### config.mk
export PLATFORM = ihp-sg13g2
export DESIGN_NAME = comp_rx_flat
export DESIGN_NICKNAME = d
export VERILOG_FILES = /design/src/rtl/comp_rx_pkg.sv /design/src/rtl/comp_rx_if.sv /design/src/rtl/comp_rx_fifo.sv /design/src/rtl/comp_rx.sv /design/src/flat_wrapper.sv
export SDC_FILE = /design/constraint.sdc
export NUM_CORES = 1
export LEC_CHECK = 0
export ABC_AREA = 1
export BUFFER_PORTS_ARGS = -buffer_cell sg13g2_buf_2
export CELL_PAD_IN_SITES_DETAIL_PLACEMENT = 1
export CELL_PAD_IN_SITES_GLOBAL_PLACEMENT = 1
export CORE_ASPECT_RATIO = 1.4
export CORE_UTILIZATION = 35
export CTS_CLUSTER_DIAMETER = 50
export CTS_CLUSTER_SIZE = 6
export DETAILED_ROUTE_END_ITERATION = 8
export MAX_ROUTING_LAYER = Metal4
export PLACE_DENSITY_LB_ADDON = 0.1
export SLEW_MARGIN = 20
export SYNTH_ARGS = -nofsm -noshare
export SYNTH_HDL_FRONTEND = slang
export SYNTH_SLANG_ARGS = --single-unit
### constraint.sdc
create_clock -name clk -period 1.5 [get_ports clk]
set_input_delay 0.225 -clock clk [delete_from_list [all_inputs] [get_ports clk]]
set_output_delay 0.225 -clock clk [all_outputs]
set_load 0.1 [all_outputs]
### src/rtl/comp_rx_pkg.sv
// comp_rx_pkg: shared constants and types for the comparator bitstream receiver.
//   NBITS_DEF  - default decisions per conversion (word width)
//   CH_W_DEF   - default channel tag width (matches the 4-bit mux select)
//   FIFO_DEPTH - output buffer depth
//   state_e    - conversion FSM states
package comp_rx_pkg;
    localparam int NBITS_DEF  = 16;
    localparam int CH_W_DEF   = 4;
    localparam int FIFO_DEPTH = 2;

    typedef enum logic {
        IDLE    = 1'b0,
        COLLECT = 1'b1
    } state_e;
endpackage

### src/rtl/comp_rx_if.sv
// comp_rx_if: link-side inputs and the valid/ready word output of comp_rx.
//   comp_in/seq_init/comp_strobe/mux_sel - from the LVDS receiver
//   out_data/out_chan/out_valid/out_ready - assembled-word stream
// The slave modport is the receiver; master is the producer/consumer side.
interface comp_rx_if
    import comp_rx_pkg::*;
#(
    parameter int NBITS = NBITS_DEF,
    parameter int CH_W  = CH_W_DEF
);
    logic             comp_in;
    logic             seq_init;
    logic             comp_strobe;
    logic [CH_W-1:0]  mux_sel;
    logic [NBITS-1:0] out_data;
    logic [CH_W-1:0]  out_chan;
    logic             out_valid;
    logic             out_ready;

    modport master (
        output comp_in, seq_init, comp_strobe, mux_sel, out_ready,
        input  out_data, out_chan, out_valid
    );

    modport slave (
        input  comp_in, seq_init, comp_strobe, mux_sel, out_ready,
        output out_data, out_chan, out_valid
    );
endinterface

### src/rtl/comp_rx_fifo.sv
// comp_rx_fifo: 2-entry synchronous FIFO, slot 0 is always the head so the
// output comes straight from a register.
//   clk, rst_n  - clock, async active-low reset (empties the FIFO, zeroes data)
//   push, din   - write request and data; ignored when full unless popping
//   full        - both slots occupied
//   pop         - remove head; ignored when empty
//   empty, dout - head status and head data
module comp_rx_fifo
    import comp_rx_pkg::*;
#(
    parameter int W = NBITS_DEF + CH_W_DEF
) (
    input  logic         clk,
    input  logic         rst_n,
    input  logic         push,
    output logic         full,
    input  logic         pop,
    output logic         empty,
    input  logic [W-1:0] din,
    output logic [W-1:0] dout
);
    logic [W-1:0]          r_mem [FIFO_DEPTH];
    logic [FIFO_DEPTH-1:0] r_vld;
    logic                  w_pop;
    logic                  w_push;

    assign full   = &r_vld;
    assign empty  = ~r_vld[0];
    assign dout   = r_mem[0];
    assign w_pop  = pop && r_vld[0];
    // A push into a full FIFO is fine when the head leaves in the same cycle.
    assign w_push = push && (!full || w_pop);

    always_ff @(posedge clk or negedge rst_n) begin
        if (!rst_n) begin
            for (int i = 0; i < FIFO_DEPTH; i++) r_mem[i] <= '0;
            r_vld <= '0;
        end else if (w_pop) begin
            // Shift tail into head, then land the new word in whichever slot
            // is the first free one after the shift.
            r_mem[0] <= r_mem[1];
            r_vld[0] <= r_vld[1];
            r_vld[1] <= 1'b0;
            if (w_push) begin
                if (r_vld[1]) begin
                    r_mem[1] <= din;
                    r_vld[1] <= 1'b1;
                end else begin
                    r_mem[0] <= din;
                    r_vld[0] <= 1'b1;
                end
            end
        end else if (w_push) begin
            if (r_vld[0]) begin
                r_mem[1] <= din;
                r_vld[1] <= 1'b1;
            end else begin
                r_mem[0] <= din;
                r_vld[0] <= 1'b1;
            end
        end
    end
endmodule

### src/rtl/comp_rx.sv
// comp_rx: assembles successive-approximation decisions from the selected
// comparator bitstream into NBITS words tagged with the captured channel, and
// buffers them in a 2-entry FIFO behind a valid/ready output.
//   clk, rst_n - clock, async active-low reset
//   bus        - link inputs and word output stream (comp_rx_if.slave)
//   clear_err  - clears both sticky flags (wins over a same-cycle set)
//   overflow   - sticky: completed word dropped, FIFO full
//   frame_err  - sticky: seq_init arrived mid-conversion
//   word_cnt   - words accepted into the FIFO, wrapping
module comp_rx
    import comp_rx_pkg::*;
#(
    parameter int NBITS = NBITS_DEF,
    parameter int CH_W  = CH_W_DEF
) (
    input  logic        clk,
    input  logic        rst_n,
    comp_rx_if.slave    bus,
    input  logic        clear_err,
    output logic        overflow,
    output logic        frame_err,
    output logic [15:0] word_cnt
);
    localparam int CNT_W = $clog2(NBITS);
    localparam int W     = NBITS + CH_W;

    state_e            r_state, w_state_nxt;
    logic [NBITS-1:0]  r_sreg;
    logic [NBITS-1:0]  w_sreg_shift;
    logic [CNT_W-1:0]  r_bit_cnt;
    logic [CH_W-1:0]   r_chan;
    logic              w_word_done;
    logic              w_abort;
    logic              w_pop;
    logic              w_push_ok;
    logic              w_fifo_full;
    logic              w_fifo_empty;
    logic [W-1:0]      w_fifo_dout;

    assign w_sreg_shift = {r_sreg[NBITS-2:0], bus.comp_in};

    always_ff @(posedge clk or negedge rst_n) begin
        if (!rst_n) r_state <= IDLE;
        else        r_state <= w_state_nxt;
    end

    // seq_init always wins over a same-cycle strobe, in either state.
    always_comb begin
        w_state_nxt = r_state;
        w_word_done = 1'b0;
        w_abort     = 1'b0;
        case (r_state)
            IDLE: begin
                if (bus.seq_init) w_state_nxt = COLLECT;
            end
            COLLECT: begin
                if (bus.seq_init) begin
                    w_abort = 1'b1;
                end else if (bus.comp_strobe &&
                             r_bit_cnt == CNT_W'(NBITS - 1)) begin
                    w_word_done = 1'b1;
                    w_state_nxt = IDLE;
                end
            end
            default: w_state_nxt = IDLE;
        endcase
    end

    always_ff @(posedge clk or negedge rst_n) begin
        if (!rst_n) begin
            r_sreg    <= '0;
            r_bit_cnt <= '0;
            r_chan    <= '0;
        end else if (bus.seq_init) begin
            r_sreg    <= '0;
            r_bit_cnt <= '0;
            r_chan    <= bus.mux_sel;
        end else if (r_state == COLLECT && bus.comp_strobe) begin
            r_sreg    <= w_sreg_shift;
            r_bit_cnt <= r_bit_cnt + 1'b1;
        end
    end

    assign w_pop     = !w_fifo_empty && bus.out_ready;
    assign w_push_ok = w_word_done && (!w_fifo_full || w_pop);

    always_ff @(posedge clk or negedge rst_n) begin
        if (!rst_n) begin
            overflow  <= 1'b0;
            frame_err <= 1'b0;
            word_cnt  <= '0;
        end else begin
            if (clear_err)                      overflow  <= 1'b0;
            else if (w_word_done && !w_push_ok) overflow  <= 1'b1;
            if (clear_err)                      frame_err <= 1'b0;
            else if (w_abort)                   frame_err <= 1'b1;
            if (w_push_ok) word_cnt <= word_cnt + 16'd1;
        end
    end

    // The word enters the FIFO on the edge that samples the final decision,
    // so it shows at the head one cycle later with no extra stage.
    comp_rx_fifo #(.W(W)) u_fifo (
        .clk   (clk),
        .rst_n (rst_n),
        .push  (w_word_done),
        .full  (w_fifo_full),
        .pop   (w_pop),
        .empty (w_fifo_empty),
        .din   ({w_sreg_shift, r_chan}),
        .dout  (w_fifo_dout)
    );

    assign bus.out_valid = !w_fifo_empty;
    assign bus.out_data  = w_fifo_dout[W-1:CH_W];
    assign bus.out_chan  = w_fifo_dout[CH_W-1:0];
endmodule
### src/flat_wrapper.sv
// flat-port wrapper written by rule: the top's interface ports become plain ports
module comp_rx_flat import comp_rx_pkg::*;
#(
    parameter int NBITS = NBITS_DEF,
    parameter int CH_W  = CH_W_DEF
)
  (clk, rst_n, clear_err, overflow, frame_err, word_cnt, bus_comp_in, bus_seq_init, bus_comp_strobe, bus_mux_sel, bus_out_ready, bus_out_data, bus_out_chan, bus_out_valid);
  comp_rx_if #(.NBITS(NBITS), .CH_W(CH_W)) bus_i ();
  input  logic clk;
  input  logic rst_n;
  input  logic clear_err;
  output logic overflow;
  output logic frame_err;
  output logic [15:0] word_cnt;
  input wire logic [$bits(bus_i.comp_in)-1:0] bus_comp_in;
  input wire logic [$bits(bus_i.seq_init)-1:0] bus_seq_init;
  input wire logic [$bits(bus_i.comp_strobe)-1:0] bus_comp_strobe;
  input wire logic [$bits(bus_i.mux_sel)-1:0] bus_mux_sel;
  input wire logic [$bits(bus_i.out_ready)-1:0] bus_out_ready;
  output wire logic [$bits(bus_i.out_data)-1:0] bus_out_data;
  output wire logic [$bits(bus_i.out_chan)-1:0] bus_out_chan;
  output wire logic [$bits(bus_i.out_valid)-1:0] bus_out_valid;
  assign bus_i.comp_in = bus_comp_in;
  assign bus_i.seq_init = bus_seq_init;
  assign bus_i.comp_strobe = bus_comp_strobe;
  assign bus_i.mux_sel = bus_mux_sel;
  assign bus_i.out_ready = bus_out_ready;
  assign bus_out_data = bus_i.out_data;
  assign bus_out_chan = bus_i.out_chan;
  assign bus_out_valid = bus_i.out_valid;
  comp_rx #(.NBITS(NBITS), .CH_W(CH_W)) u_core (.clk(clk), .rst_n(rst_n), .bus(bus_i), .clear_err(clear_err), .overflow(overflow), .frame_err(frame_err), .word_cnt(word_cnt));
endmodule
==> metrics, run 1 <==
Crit path required time 1680 ps; crit path capture type register; clock-pin slew on the worst setup and hold paths 30 ps; fin cells 500; DR iter-0 viols around 120; Min-Delay Path Class in2reg; clk buf depth 2; FF-to-FF setup slack 150 ps; gr ovfl total 0; cell family with most CP delay simple AND/OR/NAND/NOR gates; Yosys warnings 1; CTS tree done; wire length on Metal3 5.46 mm; most frequent cells in the layout dfrbpq_1 (79), inv_1 (62), buf_2 (58); Die Footprint a little over 30000 um2; commonest non-fill, non-tap cell in the layout dfrbpq_1; Worst-Margin Slew 274 ps; row count 43; share of layout cells above drive strength 1 19.2%; vias in the first global route 3225; WP depth 11; Metal4 usage in global routing 0%; Setup crit start kind register; number of max-cap violations 0; post-place setup slack between 70 and 80 ps; WP buf/inv 2; worst r2r src u_core.r_bit_cnt[1]$_DFFE_PN0P_; post-synth net total between 400 and 500; setup_tns 0 ps; Power Dens Cells around 860 nW/um2; total wire length 13.1 mm; slowest CP cell dfrbpq_1; leak pwr slightly below 700 nW; Tcrit/Tclk final 90.2%; CP Max Fanout 5; Die Y 201 um; drt via density 5.89; GRT Util Overall 8.49%; Synth cell types 23; worst-skew pair later-pin latency 300 ps; end of the critical path u_core.word_cnt[10]$_DFFE_PN0P_; WS Path Type reg2reg; status finished with violations; Initial Util 35.9%; Clock Skew 12.6 ps; Detail Placement HPWL 9.80 mm; area grow syn2layout 20.5%; failing checks fanout limit; Metal3 Resource Use GR 8.79%; Metal4 WL 43 um; TritonCTS Sinks 84; part of the Yosys area used for sequential elements 60.0%; critical path arrival around 1500 ps; Synth top area share 60.0%; core area 19100 um2; max-fanout violation count 1; synth top area cells dfrbpq_1 (60%), o21ai_1 (7.4%), nand3_1 (5.6%), nor2_1 (5.1%), inv_1 (4.0%); Yosys reg bits 84; Max Transition Viols Final 0; fmax 739 MHz; # diodes 0; placed insts 469; Post-Synthesis Cell Area roughly 6900 um2; Post-DRT Antenna Nets 0; final setup fails 0; pin count of the biggest net entering global routing 17; wire length of the first global-routing pass 21.1 mm; port bufs between 40 and 50; DR DRC count 0; drt wl/cell 26.1 um; cell taking the most area after synthesis dfrbpq_1; Critical Path, Cell by Cell nand2_1 > nor3_2 > nand3_1 > buf_4 > nor2b_2 > buf_1 > nand3_1 > nor2b_2 > nand2_2 > nor2_2 > xnor2_1; tap cells 0; final worst slack ~150 ps; Period minus WS final 1350 ps; GR Layer Usage Metal2 16.6%; Max-slew headroom 89.1%; RSZ-0062 raised after global routing false; syn avg cell area 16.9 um2; GRT Max-Usage Layer Metal2; Peak VDD IR 0.00828 V; Metal2 WL 7.56 mm; worst reg2reg path depth 11; Critical path origin u_core.r_bit_cnt[1]$_DFFE_PN0P_; Nets 501; routability congestion estimate from global placement roughly 0.58; utilization after layout ~43%; H-tree Lvls 4; Root Buffer buf_8; antenna violations before repair 0; IO Pins 50; critical path's largest stage delay 200 ps; Pre-Repair DR Iteration Count 4; Fillers 1318; post-synthesis cell count approximately 410; Worst R2R End u_core.word_cnt[10]$_DFFE_PN0P_; vias 2947; final hold vios 0; Inserted Clock Buffers 17; chip width 153 um
synthesized netlist by cell type, drive strengths merged:
library cell	instances
nand3	42
inv	52
xnor2	10
a21oi	28
nor2b	7
nor3	9
xor2	3
nand4	2
nand2	18
buf	39
dfrbpq	84
a21o	1
mux2	4
nand2b	1
nor2	50
o21ai	56
through the flow:
stage               total power, W  hold WS [ps]  cell area, um2
detailed placement         0.00480           281            7400
CTS                        0.00717          36.5            8220
finish                     0.00710          44.2            8270
floorplan                  0.00458           262            6870
global route               0.00734          3.35            8270
global placement           0.00479           276            7400
registers in the layout (all words and copies together), names as in the netlist:
signal               cells
u_core.r_bit_cnt         4
u_core.r_sreg           15
u_core.word_cnt         16
u_core.frame_err         1
u_core.u_fifo.r_vld      2
u_core.r_chan            4
u_core.u_fifo.r_mem     20
u_core.u_fifo.dout      20
u_core.r_state           1
u_core.overflow          1
power by group:
group	internal, W	switching [W]
registers	0.00331	0.0000899
logic	0.000249	0.00110
clock network	0.00162	0.000728
total	0.00518	0.00192
cell families (layout without fill, tap and decap cells):
| family | Yosys count | in the layout | share of synthesized area [%] |
|---|---|---|---|
| flops | 84 | 84 | 60.0 |
| compound gates | 85 | 85 | 11.3 |
| mux | 4 | 4 | 1.06 |
| buf+inv | 91 | 185 | 8.99 |
| xor+xnor | 13 | 13 | 2.75 |
| simple gates | 129 | 129 | 15.9 |
repair_timing:
action                                  4_1_cts  5_1_grt
endpoints found under the setup margin        0       35
gates resized for setup                       0        2
hold buffers                                  0        0
setup buffers                                 0        2
layer usage:
| layer | vias to the layer above | part of all wire [%] |
|---|---|---|
| Metal1 | 1550 | - |
| Metal4 | 0 | 0.33 |
| Metal2 | 1387 | 58 |
| Metal5 | - | 0 |
| Metal3 | 10 | 42 |
worst min path at each step:
stage / start / endpoint / depth (start not counted)
after floorplan: u_core.r_bit_cnt[3]$_DFFE_PN0P_ / u_core.r_bit_cnt[3]$_DFFE_PN0P_ / 1
after global placement: u_core.frame_err$_DFFE_PN0P_ / u_core.frame_err$_DFFE_PN0P_ / 2
after detailed placement: u_core.frame_err$_DFFE_PN0P_ / u_core.frame_err$_DFFE_PN0P_ / 2
after CTS: clear_err / u_core.overflow$_DFFE_PN0P_ / 2
after global routing: clear_err / u_core.overflow$_DFFE_PN0P_ / 2
final: clear_err / u_core.overflow$_DFFE_PN0P_ / 2
final cells by class:
type	instances	area (um2)	area share, %
flip-flops and latches	84	4120	49.9
multi-input cells	231	2130	25.8
repair buffers	104	907	11.0
clock buffers	17	749	9.06
inverters	52	287	3.47
clock inverters	12	65.3	0.790
Note: power is estimated with default switching activity, not from simulation.
==> run 2: changes to the inputs <==
--- a/config.mk
+++ b/config.mk
@@ -19,4 +19,5 @@
 export SLEW_MARGIN = 20
 export SYNTH_ARGS = -nofsm -noshare
 export SYNTH_HDL_FRONTEND = slang
+export SYNTH_HIERARCHICAL = 1
 export SYNTH_SLANG_ARGS = --single-unit
==> run 2 against run 1 <==
Net effect: the run still ends with fanout limit unresolved; final area rose by 8.1%; synthesized cell count rose by 20%; worst hold slack improved by 10 ps; register-to-register slack barely moved; wire length fell by 0.79%; worst setup slack got worse by 15 ps; clock skew fell by 9.4 ps; power fell by 2.4%; non-clock buffer count rose by 7; critical path type unchanged; largest cell class unchanged.
==> metrics, run 2 <==
Root Buffer buf_8 (unchanged); synth top area cells dfrbpq_1 (56%), nand2_1 (12%), nand3_1 (8.4%), inv_1 (5.0%), nor2_1 (3.0%) (was dfrbpq_1 (60%), o21ai_1 (7.4%), nand3_1 (5.6%), nor2_1 (5.1%), inv_1 (4.0%)); drt via density 5.24 (was 5.89); Post-Synthesis Cell Area 7370 um2 (was 6860 um2); Post-DRT Antenna Nets 0 (unchanged); number of max-cap violations 0 (unchanged); max-fanout violation count 1 (unchanged); # diodes 0 (unchanged); gr ovfl total 0 (unchanged); Period minus WS final 1370 ps (was 1350 ps); status finished with violations (unchanged); P_int 0.00520 W (was 0.00518 W); most common cell in the netlist nand2_1 (was dfrbpq_1); fmax 731 MHz (was 739 MHz); most frequent cells in the layout nand2_1 (121), inv_1 (78), dfrbpq_1 (76) (was dfrbpq_1 (79), inv_1 (62), buf_2 (58)); leak pwr 735 nW (was 684 nW); worst-skew pair later-pin latency 300 ps (about the same); Inserted Clock Buffers 17 (unchanged); RSZ-0062 raised after global routing true (was false); cell taking the most area after synthesis dfrbpq_1 (unchanged); Power Dens Cells 775 nW/um2 (was 859 nW/um2); Synth cell types 26 (was 23); Main synth FF type dfrbpq_1 (unchanged); drt wl/cell 22.1 um (was 26.1 um); failing checks fanout limit (unchanged); wire length of the first global-routing pass 21.0 mm (was 21.1 mm); Min-Delay Path Class in2reg (unchanged); vias in the first global route 3437 (was 3225); chip width 158 um (was 153 um); Peak VDD IR 0.0182 V (was 0.00828 V); crit path capture type register (unchanged); Die Y 207 um (was 201 um); final setup fails 0 (unchanged); Synth top area share 55.8% (was 60.0%); placed insts 549 (was 469); antenna violations before repair 0 (unchanged); share of layout cells above drive strength 1 18.9% (was 19.2%); Tcrit/Tclk final 91.2% (was 90.2%); total wire length 13.0 mm (was 13.1 mm); final hold vios 0 (unchanged); Initial Util 35.5% (was 35.9%); Detail Placement HPWL 10.2 mm (was 9.80 mm); clock-pin slew on the worst setup and hold paths 30 ps (about the same); DR iter-0 viols 68 (was 118); critical path arrival 1540 ps (was 1530 ps); part of the Yosys area used for sequential elements 55.8% (was 60.0%); worst reg2reg path depth 8 (was 11); area grow syn2layout 21.3% (was 20.5%); Yosys reg bits 84 (unchanged); Max-slew headroom 91.2% (was 89.1%); Setup crit start kind register (unchanged); TritonCTS Sinks 84 (unchanged); final worst slack 132 ps (was 147 ps); commonest non-fill, non-tap cell in the layout nand2_1 (was dfrbpq_1); hold depth 2 (unchanged); clk buf depth 2 (unchanged); IO Pins 50 (unchanged); row count 45 (was 43); Die Footprint 32600 um2 (was 30800 um2); Worst-Margin Slew 222 ps (was 274 ps); total power 0.00693 W (was 0.00710 W); vias 3077 (was 2947); DR DRC count 0 (unchanged); power share of the clock group 34.3% (was 33.1%); most instantiated cells after synthesis nand2_1 (124), dfrbpq_1 (84), inv_1 (68), nand3_1 (68), nor2_1 (30) (was dfrbpq_1 (84), o21ai_1 (56), inv_1 (50), nor2_1 (48), nand3_1 (42)); Sequential Power Share 49.1% (was 47.9%); core area 20700 um2 (was 19100 um2); post-place setup slack 48.4 ps (was 77.7 ps); Max Transition Viols Final 0 (unchanged); post-synth net total 497 (was 417); WS Path Type reg2reg (unchanged); H-tree Lvls 4 (unchanged); Nets 585 (was 501); port bufs 49 (unchanged); post-synthesis cell count 486 (was 406); syn avg cell area 15.2 um2 (was 16.9 um2); fin cells 587 (was 500); switching part of the total 24.9% (was 27.0%); CP Max Fanout 4 (was 5); GRT Util Overall 7.91% (was 8.49%); CTS tree done (unchanged); Comb power frac 16.6% (was 19.0%); Yosys warnings 5 (was 1); routability congestion estimate from global placement 0.612 (was 0.577); tap cells 0 (unchanged); Pre-Repair DR Iteration Count 4 (unchanged); Hold Buf Count CTS 0 (unchanged); pin count of the biggest net entering global routing 17 (unchanged); Sw Pwr 0.00172 W (was 0.00192 W); Clock Skew 3.20 ps (was 12.6 ps); Crit path required time 1670 ps (was 1680 ps)
## run 2: cell types whose count changed after synthesis, moves of 18 or more
| cell | previous run | this run |
|---|---|---|
| o21ai_1 | 56 | 21 |
| a21oi_1 | 28 | 5 |
| nor2_1 | 48 | 30 |
| inv_1 | 50 | 68 |
| nand2_1 | 16 | 124 |
| nand3_1 | 42 | 68 |
## run 2: path summary, 6_finish.rpt
path,startpoint,slack [ps],endpoint
worst max register to register,u_core/r_bit_cnt[1]$_DFFE_PN0P_,130,u_core/word_cnt[14]$_DFFE_PN0P_
worst min register to register,u_core/frame_err$_DFFE_PN0P_,280,u_core/frame_err$_DFFE_PN0P_
max in group asynchronous,rst_n,860,u_core/u_fifo/dout[6]$_DFFE_PN0P_
worst min-delay path,clear_err,50,u_core/frame_err$_DFFE_PN0P_
worst max-delay path,u_core/r_bit_cnt[1]$_DFFE_PN0P_,130,u_core/word_cnt[14]$_DFFE_PN0P_
min in group asynchronous,rst_n,180,u_core/r_sreg[3]$_DFFE_PN0P_
## run 2: cell type report
class,count,area (um2)
clock inverters,12,65.3
repair buffers,111,1050
inverters,69,396
multi-input cells,291,2520
flip-flops and latches,84,4130
fillers,1470,11800
clock buffers,20,771
## run 2: worst max-delay path, cell delays in order, from the launching register on
cell and delay [ps]:
dfrbpq_2 190, nand2_2 70, nor3_2 130, nand3_1 150, nor3_2 130, nand4_1 160
nor3_2 150, nand3_1 150, xnor2_1 110
## run 2: kinds of logic after synthesis
family,Yosys count,share of synthesized area (%)
buf+inv,111,10.1
flops,84,55.8
xor+xnor,12,2.36
compound gates,27,3.37
mux,4,0.985
simple gates,248,27.3
## run 2: timing repair
| action | in CTS | in global routing |
|---|---|---|
| setup buffers | 0 | 6 |
| gates resized for setup | 0 | 4 |
| setup endpoints to repair | 0 | 39 |
## run 2: per-layer routing
layer / share of wire [%] / GRT usage, % / routed length, um / vias to the layer above
Metal2: 57 / 14.4 / 7420 / 1329
Metal3: 43 / 9.03 / 5540 / 2
Metal5: 0 / - / 0 / -
Metal1: - / - / - / 1746
Metal4: 0.031 / 0 / 4 / 0
## run 2: power by group through the flow
stage | sequential, W | clock [W] | combinational, W
final | 0.00340 | 0.00238 | 0.00115
after global routing | 0.00342 | 0.00252 | 0.00121
after CTS | 0.00340 | 0.00243 | 0.00117
after detailed placement | 0.00343 | 0 | 0.00116
after global placement | 0.00343 | 0 | 0.00116
after floorplan | 0.00342 | 0 | 0.000972
## run 2: metrics by stage
step	utilization (%)	TNS [ps]	hold slack [ps]	area (um2)
CTS	42.8	0	37.2	8870
detailed placement	38.8	0	276	8040
global route	43.1	-30.7	37.1	8930
global placement	38.8	0	274	8040
floorplan	-	-36.4	268	7410
finish	43.1	0	54.4	8930
==> run 3: changes to the inputs <==
--- a/config.mk
+++ b/config.mk
@@ -14,7 +14,7 @@
 export CTS_CLUSTER_DIAMETER = 50
 export CTS_CLUSTER_SIZE = 6
 export DETAILED_ROUTE_END_ITERATION = 8
-export MAX_ROUTING_LAYER = Metal4
+export HOLD_SLACK_MARGIN = 0.12
 export PLACE_DENSITY_LB_ADDON = 0.1
 export SLEW_MARGIN = 20
 export SYNTH_ARGS = -nofsm -noshare
==> run 3 against run 2 <==
Net effect: the flow still finishes with violations (fanout limit); global-route usage is 2.1 points lower; core utilization is 0.43 points higher; sequential power barely moved; clock skew up 4.7 ps; critical path type unchanged; critical endpoint unchanged; largest power group unchanged.
==> metrics, run 3 (same netlist as run 2, synthesis figures left out) <==
status finished with violations (unchanged); failing checks fanout limit (unchanged); crit path capture type register (unchanged); final setup fails 0 (unchanged); worst-skew pair later-pin latency 300 ps (about the same); clk buf depth 2 (unchanged); Die Y 207 um (unchanged); wire length of the first global-routing pass 21.1 mm (was 21.0 mm); worst r2r src u_core/r_bit_cnt[1]$_DFFE_PN0P_ (unchanged); GRT Util Overall 5.77% (was 7.91%); area grow syn2layout 22.5% (was 21.3%); final hold vios 0 (unchanged); Initial Util 35.5% (unchanged); worst reg2reg path depth 8 (unchanged); most frequent cells in the layout nand2_1 (121), inv_1 (78), dfrbpq_1 (76) (unchanged); Clock Skew 7.88 ps (was 3.20 ps); clock-pin slew on the worst setup and hold paths 30 ps (about the same); port bufs 49 (unchanged); vias in the first global route 3442 (was 3437); drt via density 5.24 (about the same); leak pwr 732 nW (was 735 nW); TritonCTS Sinks 84 (unchanged); DR DRC count 0 (unchanged); Worst-Margin Slew 222 ps (unchanged); RSZ-0062 raised after global routing true (unchanged); final instance area 9020 um2 (was 8930 um2); Inserted Clock Buffers 17 (unchanged); Root Buffer buf_8 (unchanged); fmax 732 MHz (was 731 MHz); critical path arrival 1540 ps (about the same); row count 45 (unchanged); Max Transition Viols Final 0 (unchanged); core area 20700 um2 (unchanged); number of max-cap violations 0 (unchanged); Die Footprint 32600 um2 (unchanged); CP Max Fanout 4 (unchanged); routability congestion estimate from global placement 0.494 (was 0.612); antenna violations before repair 0 (unchanged); Worst R2R End u_core/word_cnt[14]$_DFFE_PN0P_ (unchanged); placed standard-cell area 8040 um2 (unchanged); Fillers 1463 (was 1470); Peak VDD IR 0.0182 V (about the same); tap cells 0 (unchanged); area of the multi-input gates 2520 um2 (unchanged); chip width 158 um (unchanged); Pre-Repair DR Iteration Count 4 (unchanged); pin count of the biggest net entering global routing 17 (unchanged); IO Pins 50 (unchanged); utilization after layout 43.5% (was 43.1%); drt wl/cell 22.0 um (was 22.1 um); # diodes 0 (unchanged); CTS tree done (unchanged); Tcrit/Tclk final 91.1% (was 91.2%); total power 0.00694 W (was 0.00693 W); share of layout cells above drive strength 1 18.6% (was 18.9%); Critical path origin u_core/r_bit_cnt[1]$_DFFE_PN0P_ (unchanged); Detail Placement HPWL 10.2 mm (unchanged); Nets 590 (was 585); commonest non-fill, non-tap cell in the layout nand2_1 (unchanged); WS Path Type reg2reg (unchanged); Max-slew headroom 91.2% (unchanged); DR iter-0 viols 96 (was 68); post-place setup slack 48.4 ps (unchanged); Min-Delay Path Class in2async (was in2reg); end of the critical path u_core/word_cnt[14]$_DFFE_PN0P_ (unchanged); max-fanout violation count 1 (unchanged); Crit path required time 1670 ps (about the same); final worst slack 134 ps (was 132 ps); total wire length 13.0 mm (about the same); Post-DRT Antenna Nets 0 (unchanged); H-tree Lvls 4 (unchanged); Setup crit start kind register (unchanged); gr ovfl total 0 (unchanged); Period minus WS final 1370 ps (about the same); Power Dens Cells 769 nW/um2 (was 775 nW/um2); FF-to-FF setup slack 130 ps (about the same); Sequential Area 4130 um2 (unchanged); vias 3102 (was 3077)
==> run 3: cell count changes in the layout (fill, tap and decap cells not counted), sizes merged <==
cell,change
dlygate4sd3,+6
buf,-1
==> run 3: power breakdown <==
part | switching (W) | internal [W]
clock network | 0.000735 | 0.00164
registers | 0.0000692 | 0.00333
logic | 0.000920 | 0.000239
total | 0.00172 | 0.00521
==> run 3: worst min path at each step <==
stage and end:
5_1_grt u_core/r_state$_DFF_PN0_, 3_5_place_dp u_core/frame_err$_DFFE_PN0P_, 2_1_floorplan u_core/r_sreg[14]$_DFFE_PN0P_, 6_report u_core/r_sreg[3]$_DFFE_PN0P_
3_3_place_gp u_core/word_cnt[15]$_DFFE_PN0P_, 4_1_cts u_core/r_state$_DFF_PN0_
==> run 3: layout make-up <==
| cell class | count | area share, % |
|---|---|---|
| Sequential cell | 84 | 45.8 |
| Multi-Input combinational cell | 291 | 28.0 |
| Timing Repair Buffer | 116 | 12.6 |
| Clock buffer | 20 | 8.55 |
| Inverter | 69 | 4.38 |
| Clock inverter | 12 | 0.724 |
==> run 3: layer usage <==
layer   GRT usage, %  wire (um)
Metal2          14.7       7480
Metal3          8.90       5550
Metal4             0         10
Metal5             0          0
==> run 3: timing repair <==
item | CTS | global route
gates resized for setup | 0 | 3
setup buffers | 0 | 5
endpoints found under the hold margin | 7 | 0
hold buffers | 6 | 0
endpoints found under the setup margin | 0 | 37
==> run 3: stage by stage <==
step	hold slack [ps]	setup TNS (ps)	cells
after floorplan	268	-36.4	486
after global placement	274	0	549
after detailed placement	276	0	549
after CTS	163	0	587
after global routing	174	-47.9	592
final	179	0	592
==> run 3: worst max-delay path: stages (launching register included) <==
cell and delay, ps:
dfrbpq_2 190, nand2_2 70, nor3_2 130, nand3_1 150
nor3_2 130, nand4_1 160, nor3_2 150, nand3_1 150
xnor2_1 110
